===== src/rtl/bht_1bit_table.sv =====
// ---------------------------------------------------------------------------
// bht_1bit_table
//
// Branch history table of 1-bit predictors. Each entry holds one direction
// bit (st) and one valid bit (v), all in flops. The IF stage gets a
// registered prediction one cycle after a lookup. The EX stage writes back
// resolved outcomes.
//
// Optional build macro: BHT_STATS_EN
//   defined   : saturating update and mispredict counters are built
//   undefined : MISS_COUNT / UPD_COUNT are tied to 0 and MISS is unused
//
// Ports
//   CLK             in   system clock, rising edge
//   RESET           in   synchronous active-high reset
//   PRED_VALID      in   lookup request
//   PRED_ADDR       in   lookup index [IDX_W-1:0]
//   PRED_OUT_VALID  out  registered lookup-result valid
//   PREDICTION      out  registered prediction, 1 = taken
//   PRED_HIT        out  registered valid bit of the looked-up entry
//   UPD_VALID       in   resolved-branch update strobe
//   UPD_ADDR        in   update index [IDX_W-1:0]
//   OUTCOME         in   resolved direction, 1 = taken
//   MISS            in   resolved branch was mispredicted
//   INVALIDATE      in   clear every valid bit
//   MISS_COUNT      out  mispredict counter [CNT_W-1:0]
//   UPD_COUNT       out  update counter [CNT_W-1:0]
// ---------------------------------------------------------------------------
module bht_1bit_table #(
    parameter int IDX_W = 3,
    parameter int CNT_W = 16
) (
    input  logic             CLK,
    input  logic             RESET,
    input  logic             PRED_VALID,
    input  logic [IDX_W-1:0] PRED_ADDR,
    output logic             PRED_OUT_VALID,
    output logic             PREDICTION,
    output logic             PRED_HIT,
    input  logic             UPD_VALID,
    input  logic [IDX_W-1:0] UPD_ADDR,
    input  logic             OUTCOME,
    input  logic             MISS,
    input  logic             INVALIDATE,
    output logic [CNT_W-1:0] MISS_COUNT,
    output logic [CNT_W-1:0] UPD_COUNT
);

    localparam int DEPTH = 1 << IDX_W;

    logic [DEPTH-1:0] st_q, st_d;
    logic [DEPTH-1:0] v_q, v_d;
    logic             pred_out_valid_q, pred_out_valid_d;
    logic             prediction_q, prediction_d;
    logic             pred_hit_q, pred_hit_d;
    logic             bypass;

    assign bypass = PRED_VALID && UPD_VALID && (PRED_ADDR == UPD_ADDR);

    // Table state: invalidate first, then the update overrides its own entry
    // so a simultaneous update survives the bulk clear.
    always_comb begin
        st_d = st_q;
        v_d  = v_q;
        if (INVALIDATE) begin
            v_d = '0;
        end
        if (UPD_VALID) begin
            st_d[UPD_ADDR] = OUTCOME;
            v_d[UPD_ADDR]  = 1'b1;
        end
    end

    // Lookup reads pre-update state; the bypass forwards the in-flight
    // outcome when both ports target the same entry.
    always_comb begin
        pred_out_valid_d = PRED_VALID;
        prediction_d     = prediction_q;
        pred_hit_d       = pred_hit_q;
        if (PRED_VALID) begin
            if (bypass) begin
                prediction_d = OUTCOME;
                pred_hit_d   = 1'b1;
            end else begin
                prediction_d = v_q[PRED_ADDR] & st_q[PRED_ADDR];
                pred_hit_d   = v_q[PRED_ADDR];
            end
        end
    end

    always_ff @(posedge CLK) begin
        if (RESET) begin
            st_q             <= '0;
            v_q              <= '0;
            pred_out_valid_q <= 1'b0;
            prediction_q     <= 1'b0;
            pred_hit_q       <= 1'b0;
        end else begin
            st_q             <= st_d;
            v_q              <= v_d;
            pred_out_valid_q <= pred_out_valid_d;
            prediction_q     <= prediction_d;
            pred_hit_q       <= pred_hit_d;
        end
    end

    assign PRED_OUT_VALID = pred_out_valid_q;
    assign PREDICTION     = prediction_q;
    assign PRED_HIT       = pred_hit_q;

`ifdef BHT_STATS_EN
    logic [CNT_W-1:0] upd_count_q, upd_count_d;
    logic [CNT_W-1:0] miss_count_q, miss_count_d;

    // Saturating counters: hold at all-ones instead of wrapping.
    always_comb begin
        upd_count_d  = upd_count_q;
        miss_count_d = miss_count_q;
        if (UPD_VALID && (upd_count_q != {CNT_W{1'b1}})) begin
            upd_count_d = upd_count_q + 1'b1;
        end
        if (UPD_VALID && MISS && (miss_count_q != {CNT_W{1'b1}})) begin
            miss_count_d = miss_count_q + 1'b1;
        end
    end

    always_ff @(posedge CLK) begin
        if (RESET) begin
            upd_count_q  <= '0;
            miss_count_q <= '0;
        end else begin
            upd_count_q  <= upd_count_d;
            miss_count_q <= miss_count_d;
        end
    end

    assign UPD_COUNT  = upd_count_q;
    assign MISS_COUNT = miss_count_q;
`else
    // MISS only feeds the statistics, which are not built here.
    logic unused_miss;
    assign unused_miss = MISS;

    assign UPD_COUNT  = '0;
    assign MISS_COUNT = '0;
`endif

endmodule


===== config.mk =====
export PLATFORM = asap7
export DESIGN_NAME = bht_1bit_table
export DESIGN_NICKNAME = d
export VERILOG_FILES = /design/src/rtl/bht_1bit_table.sv
export SDC_FILE = /design/constraint.sdc
export NUM_CORES = 1
export LEC_CHECK = 0
export ABC_AREA = 1
export BUFFER_PORTS_ARGS = -buffer_cell BUFx2_ASAP7_75t_R
export CAP_MARGIN = 20
export CORE_MARGIN = 0.5
export CORE_UTILIZATION = 46
export CORNER = BC
export CTS_CLUSTER_DIAMETER = 10
export DETAILED_ROUTE_END_ITERATION = 10
export GPL_TIMING_DRIVEN = 0
export PLACE_DENSITY_LB_ADDON = 0.2
export SYNTH_ARGS = -nofsm -noshare
export SYNTH_HDL_FRONTEND = slang
export SYNTH_SLANG_ARGS = --single-unit

===== constraint.sdc =====
# times in ps, capacitances in fF
create_clock -name CLK -period 119 [get_ports CLK]
set_clock_uncertainty 10 [all_clocks]
set_input_delay 0 -clock CLK [delete_from_list [all_inputs] [get_ports CLK]]
set_output_delay 0 -clock CLK [all_outputs]
set_load 2 [all_outputs]

===== asap7_excerpts/config.mk =====
# Excerpt of asap7/config.mk
# A value set with ?= is a default, which the design's own settings replace.
export DONT_USE_CELLS          = *x1p*_ASAP7* *xp*_ASAP7*
export DONT_USE_CELLS          += SDF* ICG*
export IO_PLACER_H             ?= M4
export IO_PLACER_V             ?= M5
export MIN_ROUTING_LAYER       ?= M2
export MIN_CLK_ROUTING_LAYER   ?= M4
export MAX_ROUTING_LAYER       ?= M7

===== asap7_excerpts/tech.lef =====
# Excerpt of asap7/lef/asap7_tech_1x_201209.lef
LAYER M1
  TYPE ROUTING ;
  DIRECTION VERTICAL ;
  PITCH 0.036 ;
  WIDTH 0.018 ;
END M1
LAYER M2
  TYPE ROUTING ;
  DIRECTION HORIZONTAL ;
  WIDTH 0.018 ;
  PITCH 0.045 0.036 ;
END M2
LAYER M3
  TYPE ROUTING ;
  DIRECTION VERTICAL ;
  PITCH 0.036 ;
  WIDTH 0.018 ;
END M3
LAYER M4
  TYPE ROUTING ;
  DIRECTION HORIZONTAL ;
  PITCH 0.048 ;
  WIDTH 0.024 ;
END M4
LAYER M5
  TYPE ROUTING ;
  DIRECTION VERTICAL ;
  PITCH 0.048 ;
  WIDTH 0.024 ;
END M5
LAYER M6
  TYPE ROUTING ;
  DIRECTION HORIZONTAL ;
  PITCH 0.064 ;
  WIDTH 0.032 ;
END M6
LAYER M7
  TYPE ROUTING ;
  DIRECTION VERTICAL ;
  PITCH 0.064 ;
  WIDTH 0.032 ;
  TYPE ROUTING ;
  DIRECTION VERTICAL ;
END M7
# Excerpt of asap7/lef/asap7sc7p5t_28_R_1x_220121a.lef
SITE asap7sc7p5t
  CLASS CORE ;
  SIZE 0.054 BY 0.270 ;
END asap7sc7p5t

===== asap7_excerpts/setRC.tcl =====
# Excerpt of asap7/setRC.tcl
# Resistance in kohm and capacitance in fF, per um of wire. Final timing uses extracted values instead.
set_layer_rc -layer M2 -resistance 4.62311E-02 -capacitance 1.84542E-01
set_layer_rc -layer M3 -resistance 3.63251E-02 -capacitance 1.53955E-01
set_layer_rc -layer M4 -resistance 2.03083E-02 -capacitance 1.89434E-01
set_layer_rc -layer M5 -resistance 1.93005E-02 -capacitance 1.71593E-01
set_layer_rc -layer M6 -resistance 1.18619E-02 -capacitance 1.76146E-01
set_layer_rc -layer M7 -resistance 1.25311E-02 -capacitance 1.47030E-01
set_wire_rc -signal -resistance 3.23151E-02 -capacitance 1.73323E-01
set_wire_rc -clock -resistance 5.13971E-02 -capacitance 1.44549E-01

===== asap7_excerpts/cells.lib =====
/* Parts of the Liberty data used for synthesis and timing (excerpt, values as in the source).
   Cells: for some kinds of gate, the type with the most instances after synthesis of run 1. Some
   cells of the worst setup path after layout of run 1 are included. Some of that path's arcs have
   their delay table, with only the index points near the path's slews and loads. Further tables are
   examples, with their first few index points only. All files have the units and conditions of the
   first. Other cells, attributes and tables are omitted. */
/* asap7/lib/NLDM/asap7sc7p5t_AO_RVT_FF_nldm_211120.lib.gz */
library (asap7sc7p5t_AO_RVT_FF_nldm_211120) {
  delay_model : table_lookup;
  capacitive_load_unit (1,ff);
  leakage_power_unit : "1pW";
  time_unit : "1ps";
  voltage_unit : "1V";
  nom_temperature : 0;
  nom_voltage : 0.77;
  operating_conditions (PVT_0P77V_0C) {
    process : 1;
    temperature : 0;
    voltage : 0.77;
  }
  lu_table_template (delay_template_7x7_x1) {
    variable_1 : input_net_transition;
    variable_2 : total_output_net_capacitance;
  }
  cell (AOI21x1_ASAP7_75t_R) {
    area : 0.11664;
    pin (Y) {
      direction : output;
      function : "(!A1 * !B) + (!A2 * !B)";
      timing () {
        related_pin : "A2";
        timing_sense : negative_unate;
        timing_type : combinational;
        cell_rise (delay_template_7x7_x1) {
          index_1 ("10, 20, 40");
          index_2 ("0.36, 0.72");
          values ( \
            "7.76555, 8.77546", \
            "9.39493, 10.5845", \
            "11.7534, 13.1869" \
          );
        }
      }
    }
    pin (A1) {
      direction : input;
      capacitance : 1.23979;
    }
    pin (A2) {
      direction : input;
      capacitance : 1.08977;
    }
    pin (B) {
      direction : input;
      capacitance : 1.24162;
    }
  }
}
/* asap7/lib/NLDM/asap7sc7p5t_INVBUF_RVT_FF_nldm_220122.lib.gz */
library (asap7sc7p5t_INVBUF_RVT_FF_nldm_211120) {
  power_lut_template (power_template_7x7_x1) {
    variable_1 : input_transition_time;
    variable_2 : total_output_net_capacitance;
  }
  cell (BUFx2_ASAP7_75t_R) {
    area : 0.0729;
    leakage_power () {
      value : 86.9786;
    }
    pin (Y) {
      direction : output;
      function : "A";
      internal_power () {
        related_pin : "A";
        rise_power (power_template_7x7_x1) {
          index_1 ("5, 10, 20");
          index_2 ("1.44, 2.88");
          values ( \
            "0.225307, 0.235589", \
            "0.218563, 0.227516", \
            "0.212837, 0.219092" \
          );
        }
      }
    }
    pin (A) {
      direction : input;
      capacitance : 0.577042;
    }
  }
}
/* asap7/lib/NLDM/asap7sc7p5t_OA_RVT_FF_nldm_211120.lib.gz */
library (asap7sc7p5t_OA_RVT_FF_nldm_211120) {
  lu_table_template (delay_template_7x7_x1) {
    variable_1 : input_net_transition;
    variable_2 : total_output_net_capacitance;
  }
  cell (OAI21x1_ASAP7_75t_R) {
    area : 0.11664;
    pin (Y) {
      direction : output;
      function : "(!A1 * !A2) + (!B)";
      timing () {
        related_pin : "A1";
        timing_sense : negative_unate;
        timing_type : combinational;
        cell_fall (delay_template_7x7_x1) {
          index_1 ("10, 20");
          index_2 ("0.72, 1.44, 2.88");
          values ( \
            "6.50992, 8.20331, 11.2231", \
            "7.56468, 9.48916, 12.9308" \
          );
        }
      }
      timing () {
        related_pin : "A2";
        timing_sense : negative_unate;
        timing_type : combinational;
        cell_rise (delay_template_7x7_x1) {
          index_1 ("10, 20, 40");
          index_2 ("0.72, 1.44");
          values ( \
            "8.79694, 10.7015", \
            "10.6223, 12.7978", \
            "13.2696, 15.9262" \
          );
        }
      }
    }
    pin (A1) {
      direction : input;
      capacitance : 1.23921;
    }
    pin (A2) {
      direction : input;
      capacitance : 1.07892;
    }
    pin (B) {
      direction : input;
      capacitance : 1.37889;
    }
  }
}
/* asap7/lib/NLDM/asap7sc7p5t_SIMPLE_RVT_FF_nldm_211120.lib.gz */
library (asap7sc7p5t_SIMPLE_RVT_FF_nldm_250407) {
  lu_table_template (delay_template_7x7) {
    variable_1 : input_net_transition;
    variable_2 : total_output_net_capacitance;
  }
  cell (NAND2x1_ASAP7_75t_R) {
    area : 0.08748;
    pin (Y) {
      direction : output;
      function : "(!A) + (!B)";
      timing () {
        related_pin : "B";
        timing_sense : negative_unate;
        timing_type : combinational;
        cell_fall (delay_template_7x7) {
          index_1 ("10, 20, 40");
          index_2 ("0.72, 1.44");
          values ( \
            "6.2146, 8.04685", \
            "7.52647, 9.95867", \
            "9.01385, 12.2779" \
          );
        }
      }
    }
    pin (A) {
      direction : input;
      capacitance : 1.07898;
    }
    pin (B) {
      direction : input;
      capacitance : 1.08055;
    }
  }
  cell (NOR2x1_ASAP7_75t_R) {
    area : 0.08748;
    cell_leakage_power : 45.8729;
    leakage_power () {
      value : 45.8729;
    }
    pin (Y) {
      direction : output;
      function : "(!A * !B)";
      timing () {
        related_pin : "A";
        timing_sense : negative_unate;
        timing_type : combinational;
        cell_rise (delay_template_7x7) {
          index_1 ("20, 40, 80");
          index_2 ("1.44, 2.88");
          values ( \
            "12.0373, 16.2116", \
            "14.7139, 19.708", \
            "18.1744, 24.5239" \
          );
        }
        cell_fall (delay_template_7x7) {
          index_1 ("5, 10, 20");
          index_2 ("0.72, 1.44, 2.88, 5.76");
          values ( \
            "6.96654, 8.75091, 12.1944, 18.948", \
            "8.47459, 10.2766, 13.7406, 20.5226", \
            "10.7685, 13.0528, 16.8839, 23.7075" \
          );
        }
      }
    }
    pin (A) {
      direction : input;
      capacitance : 1.08944;
    }
    pin (B) {
      direction : input;
      capacitance : 1.10419;
    }
  }
}
/* asap7/lib/NLDM/asap7sc7p5t_SEQ_RVT_FF_nldm_220123.lib */
library (asap7sc7p5t_SEQ_RVT_FF_nldm_220123) {
  lu_table_template (delay_template_7x7) {
    variable_1 : input_net_transition;
    variable_2 : total_output_net_capacitance;
  }
  power_lut_template (passive_power_template_7x1) {
    variable_1 : input_transition_time;
  }
  cell (DFFHQNx1_ASAP7_75t_R) {
    area : 0.2916;
    leakage_power () {
      value : 150.698;
    }
    pin (QN) {
      direction : output;
      function : "IQN";
      timing () {
        related_pin : "CLK";
        timing_sense : non_unate;
        timing_type : rising_edge;
        cell_fall (delay_template_7x7) {
          index_1 ("10, 20, 40");
          index_2 ("0.72, 1.44, 2.88");
          values ( \
            "33.746, 37.3171, 43.095", \
            "36.461, 40.0331, 45.8049", \
            "40.3932, 43.9543, 49.7248" \
          );
        }
      }
    }
    pin (CLK) {
      direction : input;
      capacitance : 0.52201;
      internal_power () {
        when : "(!D * !QN)";
        fall_power (passive_power_template_7x1) {
          index_1 ("5, 10, 20");
          values ( \
            "0.729938, 0.724046, 0.718802" \
          );
        }
      }
    }
    pin (D) {
      direction : input;
      capacitance : 0.62135;
    }
    ff (IQN,IQNN) {
      clocked_on : "CLK";
      next_state : "!D";
    }
  }
}

==> Cells and area after synthesis of run 1, for the excerpt's cell types <==
{ "synth_cells_by_type": {"columns": ["cell", "n", "area_um2"], "rows": [
  ["BUFx2", 34, 2.479],
  ["NOR2x1", 21, 1.837],
  ["DFFHQNx1", 19, 5.540],
  ["NAND2x1", 15, 1.312],
  ["AOI21x1", 11, 1.283],
  ["OAI21x1", 6, 0.700],
  ["types not in the excerpt (15)", 55, 4.855],
  ["all cells", 161, 18.006]
]} }

==> Slew, load and delay along the final worst setup path of run 1 <==
With extracted wires. A load is pins plus wire; the timer also models wire resistance, so a delay can differ from the table's value at that load.
{ "layout_path_start": {"path_kind": "register to register", "launch_clock_arrival_ps": 33.6} }
{ "layout_path_arcs": {"columns": ["cell", "arc", "edges", "wire_delay_in_ps", "in_slew_ps", "output_load_fF", "cell_delay_ps"], "rows": [
  ["DFFHQNx1", "CLK->QN", "rise->fall", 0.0, 24.3, 2.12, 43.6],
  ["NOR2x1", "A->Y", "fall->rise", 0.1, 21.4, 1.52, 12.4],
  ["OAI21x1", "A1->Y", "rise->fall", 0.2, 14.5, 1.29, 8.4],
  ["AOI21x1", "A1->Y", "fall->rise", 0.1, 12.9, 1.16, 9.8],
  ["NOR2x1", "A->Y", "rise->fall", 0.1, 14.8, 2.60, 14.3],
  ["OAI21x1", "A2->Y", "fall->rise", 0.5, 18.7, 1.17, 11.7],
  ["NAND2x1", "B->Y", "rise->fall", 0.1, 14.2, 1.24, 8.2],
  ["AOI21x1", "A2->Y", "fall->rise", 0.1, 10.4, 0.68, 8.7]
]} }
{ "layout_path_end": {"t_arrival_ps": 151.9, "required_time_ps": 134.9, "setup_slack_ps": -17.0} }

==> results of run 1 <==
## state kept, by name, indices dropped and copies added (netlist names)
name            flops
st_q                8
PREDICTION          1
PRED_OUT_VALID      1
v_q                 8
PRED_HIT            1
## logic make-up (layout without fill, tap and decap cells)
| group | after synthesis | after routing | share of synthesized area, % |
|---|---|---|---|
| simple gates | 47 | 47 | 23.0 |
| other cells | 1 | 32 | 0.243 |
| flops | 19 | 19 | 30.8 |
| buf+inv | 57 | 94 | 21.5 |
| xor+xnor | 3 | 3 | 2.75 |
| compound gates | 34 | 34 | 21.7 |
## worst paths after layout
kind	start	end	slack, ps	depth (start not counted)
min reg2reg	PRED_HIT	PRED_HIT	33	1
min	PRED_ADDR[2]	PRED_HIT	-0.5	5
max reg2reg	v_q[5]	PREDICTION	-17	7
max	v_q[5]	PREDICTION	-17	7
## synthesized netlist by cell type, drive strengths merged
cell	n
AND2	2
BUF	36
OA21	8
AOI221	1
DFFHQN	19
AOI21	11
NAND2	15
AO21	1
XNOR2	3
OA211	7
AND3	8
AND4	1
OAI21	6
NOR2	21
INV	21
TIELO	1
## area by class of cell
class | instances | share of cell area (%)
multi-input combinational | 84 | 36.4
sequential | 19 | 23.6
inverter | 21 | 4.22
clock buffer | 4 | 1.24
buffer | 36 | 12.3
tie | 32 | 5.96
tap | 46 | 5.71
timing repair buffer | 33 | 10.6
## critical path: cells and delay by family, from the launching register on
| family | cells | cell delay, ps |
|---|---|---|
| simple gates | 3 | 35 |
| compound gates | 4 | 39 |
| flops | 1 | 44 |
## power by group
group          leakage, nW  internal [mW]  switching [mW]
sequential            3.11          0.249         0.00533
clock                0.174         0.0451          0.0769
combinational         11.2         0.0652          0.0764
total                 14.4          0.359           0.159
## per-layer routing
metal | part of all wire (%) | vias up | wire length [µm] | global-route usage (%)
M1 | - | 581 | - | -
M4 | 6.3 | 32 | 20 | 1.31
M5 | 5.4 | 0 | 17 | 3.75
M2 | 35 | 681 | 111 | 15.3
M7 | 0 | - | 0 | 0
M6 | 0 | 0 | 0 | 0
M3 | 53 | 79 | 168 | 17.0
## metrics by stage
stage	util, %	hold WS, ps	cell area, µm²	cells
2_1_floorplan	-	-15.3	19.4	192
4_1_cts	60.0	0.249	23.1	271
3_3_place_gp	56.0	2.40	21.6	250
6_report	60.9	-0.541	23.5	275
3_5_place_dp	56.0	2.67	21.6	250
5_1_grt	60.9	0.603	23.5	275
## repair_timing
item	4_1_cts	5_1_grt
endpoints found under the hold margin	16	0
pin swaps	3	1
gates cloned	0	0
endpoints found under the setup margin	2	2
setup buffers	2	4
hold buffers	15	0
## cell usage in the layout (no fill, tap or decap)
cell      instances
BUFx2            65
TIELOx1          32
NOR2x1           21
DFFHQNx1         19
INVx1            18
NAND2x1          15
AOI21x1          11
AND3x1            8
OA21x2            8
OA211x2           7
OAI21x1           6
BUFx3             6
AND2x2            2
XNOR2x2           2
INVx2             2
AO21x1            1
BUFx12f           1
XNOR2x1           1
AND4x2            1
INVx4             1
BUFx6f            1
AOI221x1          1
==> impl_metrics.yaml, run 1 <==
run_status:
  outcome: "complete, but fails checks"
  violations: "hold timing, setup timing"
pwr:
  fin_total_pwr_mw: 0.518
  leakagePower_nw: 14.4
  p_per_area_nw_per_um2: 22100
  peakVddDrop_mv: 6.49
global_route:
  grt_pass1_vias: 1263
  grt_overflow: 0
  gr-usage-all-layers_pct: 7.72
  grt_pass1_wl_um: 498
  grt_start_max_net_pins: 11
layout:
  layout.nets: 243
  fillCellCount: 233
  layout.area.seq_um2: 5.54
  syn2layout_area_growth_pct: 30.4
  num_antenna_cells: 0
  multi_input_area_um2: 8.54
  drive_gt1_share_pct: 41.9
cts:
  cts_tree: "built"
  clk_latency_ps: 34
  clk_path_buf_depth: 2
  path_clk_slew_ps: 25
  cts_buffers: 3
  cts_root_buf: "BUFx2"
  cts_resized: 0
  ctsHtreeMaxLevel: 1
  clkSinkCount: 19
synth:
  yosysTopAreaCellShare_pct: 30.8
  seq_area_frac_synth_pct: 30.8
  synth.avg_cell_area_um2: 0.112
  synth_cell_types: 21
  yosysWarnings: 1
  synthCells: 161
  yosys_register_bits: 19
  synthTopCellsByArea: "DFFHQNx1 (31%), BUFx2 (14%), NOR2x1 (10%), NAND2x1 (7.3%), AOI21x1 (7.1%)"
  yosys.area.top_type: "DFFHQNx1"
  netlist_area_um2: 18.0
job:
  drv_cap: 0
placed_design:
  dp.final_hpwl_um: 245
  port_buffers: 12
  gp_congestion: 0.511
  place_ws_ps: -19.2
critical_path:
  slowest_delay_ps: 44
  critical-path-slowest-cell: "DFFHQNx1"
  start_kind: "flip-flop"
  cp.arrival_ps: 152
  endpoint_kind: "flip-flop"
  required_ps: 135
  critPathKind: "reg -> reg"
  path_max_fanout: 2
  crit_chain: "NOR2x1 -> OAI21x1 -> AOI21x1 -> NOR2x1 -> OAI21x1 -> NAND2x1 -> AOI21x1"
min_path:
  hp-class: "in -> reg"
timing:
  slew_violations: 0
  tns_ps: -21.0
  fin_ws_ps: -17.0
  setup_viol: 2
  rsz0062_at_grt: "yes"
  worst_pin_slew_ps: 69.9
  fmax_mhz: 7350
  fin_crit_ps: 136
  final_hold_viol_count: 1
  worst_hold_slack_ps: -0.541
  fin_crit_sh_pct: 114
  slew_headroom_pct: 78.2
floorplanning:
  core_area_um2: 38.6
  dieArea_um2: 52.6
  initial_core_util_pct: 46.7
  die_width_um: 7.26
  chipHeight_um: 7.26
  rows: 23
  io_pins: 48
drt:
  drt-total-wl_um: 317
  drt_drc_violations_left: 0
  vias_per_cell: 4.99
  num_vias: 1373
  ant_nets: 0
  drtIter0Drc: 6
  dr.pass1.iters: 2
  wl_per_cell_um: 1.15
Note: power is estimated with default switching activity, not from simulation.
==> run 2: changes to the inputs <==
Settings changed: CORE_ASPECT_RATIO from default to 2.
==> run 2 against run 1 <==
Effect of this change: the run ends with setup timing unresolved; combinational power hardly changed; core utilization increased by 2.4 points; critical path depth unchanged; first-iteration DRC count grew 17%; total power down 0.47%; hold slack improved by 2.1 ps; cell count increased by 6.2%; sequential power hardly changed; routed wire length increased by 3.2%; count of clock-buffer cells in the layout stayed put; maximum frequency rose by 1.3%; clock power barely moved; highest routed layer unchanged.
==> impl_metrics.yaml, run 2 (same netlist as run 1, synthesis figures left out) <==
floorplanning:
  dieArea_um2: 53.4
  chipHeight_um: 9.85
  core_area_um2: 37.8
  io_pins: 48
  rows: 32
  initial_core_util_pct: 47.6
  die_width_um: 5.42
timing:
  rsz0062_at_grt: "yes"
  tns_ps: -29.7
  fin_ws_ps: -15.2
  final_hold_viol_count: 0
  fin_crit_sh_pct: 113
  fmax_mhz: 7450
  fin_crit_ps: 134
  setup_viol: 2
  slew_headroom_pct: 77.6
  slew_violations: 0
  worst_pin_slew_ps: 71.7
  worst_hold_slack_ps: 1.55
placed_design:
  postPlaceCellArea_um2: 22.1
  gp_congestion: 0.500
  dp.cells: 268
  place_ws_ps: -19.6
  port_buffers: 12
  dp.final_hpwl_um: 270
pwr:
  peakVddDrop_mv: 6.63
  pwr-share-seq_pct: 49.4
  p_sw_share_pct: 30.2
  power.internal_mw: 0.360
  p_switching_mw: 0.156
  leakagePower_nw: 14.3
  combPwrFrac_pct: 27.5
  p_per_area_nw_per_um2: 21500
  clkPwrFrac_pct: 23.1
critical_path:
  required_ps: 135
  critical-path-slowest-cell: "DFFHQNx1"
  crit_cells: 7
  start_kind: "flip-flop"
  endpoint_kind: "flip-flop"
  r2r_end: "PREDICTION"
  crit_chain: "NAND2x1 -> NAND2x1 -> AOI21x1 -> NOR2x1 -> OAI21x1 -> NAND2x1 -> AOI21x1"
  critPathMostFrequentCell: "NAND2x1"
  critPathKind: "reg -> reg"
  slowest_delay_ps: 43
  ff2ff_path_depth: 7
  worst-path-buf-inv: 0
  cp.arrival_ps: 150
  critPathCapture: "PREDICTION"
  ff2ff_setup_slack_ps: -15
  worstReg2RegStart: "st_q[0]"
  path_max_fanout: 2
  startpoint: "st_q[0]"
  crit_family: "flip-flops"
layout:
  num_antenna_cells: 0
  final_common_cell: "BUFx2"
  drive_gt1_share_pct: 41.7
  reg.largest.list: "st_q (8), v_q (8)"
  layout.nets: 242
  stdcell_count: 292
  fillCellCount: 240
  fin_area_um2: 23.9
  final_cell_mix: "BUFx2 (65), TIELOx1 (32), NOR2x1 (21)"
  syn2layout_area_growth_pct: 32.9
drt:
  dr.pass1.iters: 2
  drt-total-wl_um: 327
  drtIter0Drc: 7
  ant_nets: 0
  wl_per_cell_um: 1.12
  num_vias: 1341
  vias_per_cell: 4.59
  drt_drc_violations_left: 0
job:
  drv_cap: 0
cts:
  clkSinkCount: 19
  cts_resized: 0
  cts_root_buf: "BUFx2"
  clk_path_buf_depth: 2
  cts_tree: "built"
  path_clk_slew_ps: 24
  ctsHtreeMaxLevel: 1
  clk_latency_ps: 33
  cts_buffers: 3
global_route:
  grt_pass1_wl_um: 543
  gr-usage-all-layers_pct: 8.07
  grt_start_max_net_pins: 11
  grt_overflow: 0
  grt_pass1_vias: 1383
run_status:
  outcome: "complete, but fails checks"
  violations: "setup timing"
min_path:
  hold_path_depth: 4
  hp-class: "in -> reg"
==> run 2: layout make-up <==
class                   instances  area (µm²)  share of cell area (%)
flip-flops and latches         19        5.54                    23.2
clock buffers                   4       0.292                    1.22
multi-input cells              84        8.54                    35.7
plain buffers                  36        2.89                    12.1
well taps                      64        1.87                    7.80
repair buffers                 32        2.41                    10.1
inverters                      21       0.991                    4.14
tie cells                      32        1.40                    5.85
==> run 2: how the worst min path moves through the flow <==
stage / start / to / slack [ps]
after global routing: UPD_ADDR[0] / v_q[0] / 0.8
after detailed placement: RESET / PREDICTION / 3
after CTS: UPD_ADDR[0] / v_q[0] / 0.4
after global placement: RESET / PREDICTION / 3
after floorplan: RESET / PREDICTION / -15
final: UPD_ADDR[0] / v_q[4] / 2
==> run 2: power by group through the flow <==
stage / sequential (mW) / clock, mW / combinational (mW)
3_5_place_dp: 0.265 / 0 / 0.126
2_1_floorplan: 0.264 / 0 / 0.106
6_report: 0.255 / 0.119 / 0.142
4_1_cts: 0.255 / 0.119 / 0.140
3_3_place_gp: 0.264 / 0 / 0.125
5_1_grt: 0.255 / 0.124 / 0.148
==> run 2: stage by stage <==
| stage | total power [mW] | utilization [%] |
|---|---|---|
| finish | 0.516 | 63.3 |
| global route | 0.527 | 63.3 |
| CTS | 0.513 | 63.3 |
| detailed placement | 0.391 | 58.5 |
| global placement | 0.389 | 58.5 |
| floorplan | 0.370 | - |
==> run 2: repair_timing <==
item,in CTS,in global routing
hold buffers,15,0
endpoints found under the hold margin,17,0
endpoints found under the setup margin,2,2
pin swaps,1,1
setup buffers,5,0
==> run 2: routing by layer <==
layer | wire (µm) | up-vias | track usage [%]
M1 | - | 577 | -
M2 | 99 | 678 | 13.4
M3 | 196 | 57 | 19.4
M4 | 14 | 29 | 1.83
M5 | 16 | 0 | 3.59
M6 | 0 | 0 | 0
M7 | 0 | - | 0
==> run 2: worst register-to-register path, delay by kind of cell (launching register included) <==
| family | cells | stage delay, ps |
|---|---|---|
| DFF | 1 | 43 |
| and+or+nand+nor | 4 | 43 |
| AOI/OAI and AO/OA | 3 | 31 |
==> run 3: changes to the inputs <==
Settings changed: CORE_UTILIZATION 46 to 55, MAX_ROUTING_LAYER from default to M5.
Clock period 119 ps to 160 ps, I/O delays scaled along.
==> run 3 against run 2 <==
Effect of this change: the run now ends clean; sequential share of layout area grew 0.46 points; count of clock-buffer cells in the layout unchanged; register-to-register slack better by 23 ps; total power decreased by 26%; routed wire length fell by 1.8%; global-route usage grew 5.1 points; first-iteration DRC count fell by 14%; clock power decreased by 25%.
==> impl_metrics.yaml, run 3 (same netlist as run 1, synthesis figures left out) <==
run_status:
  outcome: "finished, final reports clean"
pwr:
  leakagePower_nw: 13.7
  clkPwrFrac_pct: 23.5
  power.internal_mw: 0.266
  pwr-share-seq_pct: 49.5
  p_switching_mw: 0.116
  fin_total_pwr_mw: 0.382
  p_per_area_nw_per_um2: 16300
  peakVddDrop_mv: 4.22
  combPwrFrac_pct: 27.0
  p_sw_share_pct: 30.4
placed_design:
  postPlaceCellArea_um2: 21.9
  port_buffers: 12
  dp.final_hpwl_um: 260
  gp_congestion: 0.560
  place_ws_ps: 19.2
drt:
  drtIter0Drc: 6
  dr_wl_m4_um: 22
  m3_wirelength_um: 181
  vias_per_cell: 4.76
  dr.pass1.iters: 2
  m2Wirelength_um: 99
  num_vias: 1347
  ant_nets: 0
  wl_per_cell_um: 1.13
  drt-total-wl_um: 321
  drt_drc_violations_left: 0
min_path:
  hp-class: "in -> reg"
floorplanning:
  dieArea_um2: 45.9
  io_pins: 48
  die_width_um: 5.05
  core_area_um2: 31.3
  chipHeight_um: 9.09
  rows: 29
  initial_core_util_pct: 57.5
critical_path:
  required_ps: 178
  endpoint_kind: "flip-flop"
  critPathKind: "reg -> reg"
  start_kind: "flip-flop"
  cp.arrival_ps: 170
  path_max_fanout: 2
cts:
  clk_latency_ps: 34
  cts_resized: 0
  cts_tree: "built"
  path_clk_slew_ps: 23
  ctsHtreeMaxLevel: 1
  clkSinkCount: 19
  cts_root_buf: "BUFx2"
  postCtsSetupRepairBufs: 0
  cts_buffers: 3
  clk_path_buf_depth: 2
timing:
  worst_hold_slack_ps: 4.40
  fmax_mhz: 6580
  rsz0062_at_grt: "no"
  slew_headroom_pct: 78.4
  setup_viol: 0
  fin_crit_sh_pct: 95.0
  slew_violations: 0
  fin_ws_ps: 7.94
  final_hold_viol_count: 0
  tns_ps: 0
  worst_pin_slew_ps: 69.2
  fin_crit_ps: 152
global_route:
  gr-usage-all-layers_pct: 13.2
  grt_overflow: 0
  grt_pass1_wl_um: 544
  grt_pass1_vias: 1409
  grt_start_max_net_pins: 11
layout:
  final_cell_mix: "BUFx2 (67), TIELOx1 (32), NOR2x1 (21)"
  final_common_cell: "BUFx2"
  syn2layout_area_growth_pct: 30.3
  num_antenna_cells: 0
  layout.nets: 239
  drive_gt1_share_pct: 40.9
  fillCellCount: 171
  reg.largest.list: "st_q (8), v_q (8)"
  fin_area_um2: 23.5
job:
  drv_cap: 0
run 3: worst max-delay path, cell delays in order, from the launching register on:
cell and delay (ps):
DFFHQNx1 44, NAND2x1 14, NAND2x1 9, AOI21x1 9, NOR2x1 15, OAI21x1 13
NAND2x1 9, AOI21x1 9, BUFx2 14
run 3: final cells by class:
type | instances | area, µm² | share of cell area (%)
Tie cell | 32 | 1.40 | 5.97
Clock buffer | 4 | 0.292 | 1.24
Multi-Input combinational cell | 84 | 8.54 | 36.4
Timing Repair Buffer | 29 | 2.11 | 9.01
Sequential cell | 19 | 5.54 | 23.6
Inverter | 21 | 0.991 | 4.23
Buffer | 36 | 2.89 | 12.3
Tap cell | 58 | 1.69 | 7.21
run 3: metrics by stage:
step | cells | utilization [%]
global route | 283 | 75.0
floorplan | 192 | -
CTS | 283 | 75.0
detailed placement | 262 | 70.1
global placement | 262 | 70.1
finish | 283 | 75.0
run 3: final timing paths:
| check | startpoint | to | slack, ps | depth (start not counted) |
|---|---|---|---|---|
| worst max register to register | v_q[0] | PREDICTION | 8 | 8 |
| worst min register to register | st_q[7] | st_q[7] | 40 | 2 |
| worst min-delay path | UPD_ADDR[2] | v_q[5] | 4 | 4 |
| worst max-delay path | v_q[0] | PREDICTION | 8 | 8 |
run 3: what timing repair did:
| item | 4_1_cts | 5_1_grt |
|---|---|---|
| setup endpoints to repair | 0 | 0 |
| hold endpoints to repair | 19 | 0 |
| hold buffers | 17 | 0 |
run 3: layer usage:
| metal | part of all wire (%) | GRT usage (%) |
|---|---|---|
| M6 | 0 | - |
| M3 | 56 | 22.8 |
| M4 | 6.9 | 1.75 |
| M7 | 0 | - |
| M5 | 5.6 | 5.98 |
| M2 | 31 | 18.0 |
run 3: power groups by stage:
stage	clock network (mW)	logic [mW]	registers, mW
after floorplan	0	0.0788	0.196
after global placement	0	0.0926	0.196
after detailed placement	0	0.0936	0.197
after CTS	0.0907	0.102	0.189
after global routing	0.0960	0.108	0.190
final	0.0898	0.103	0.189
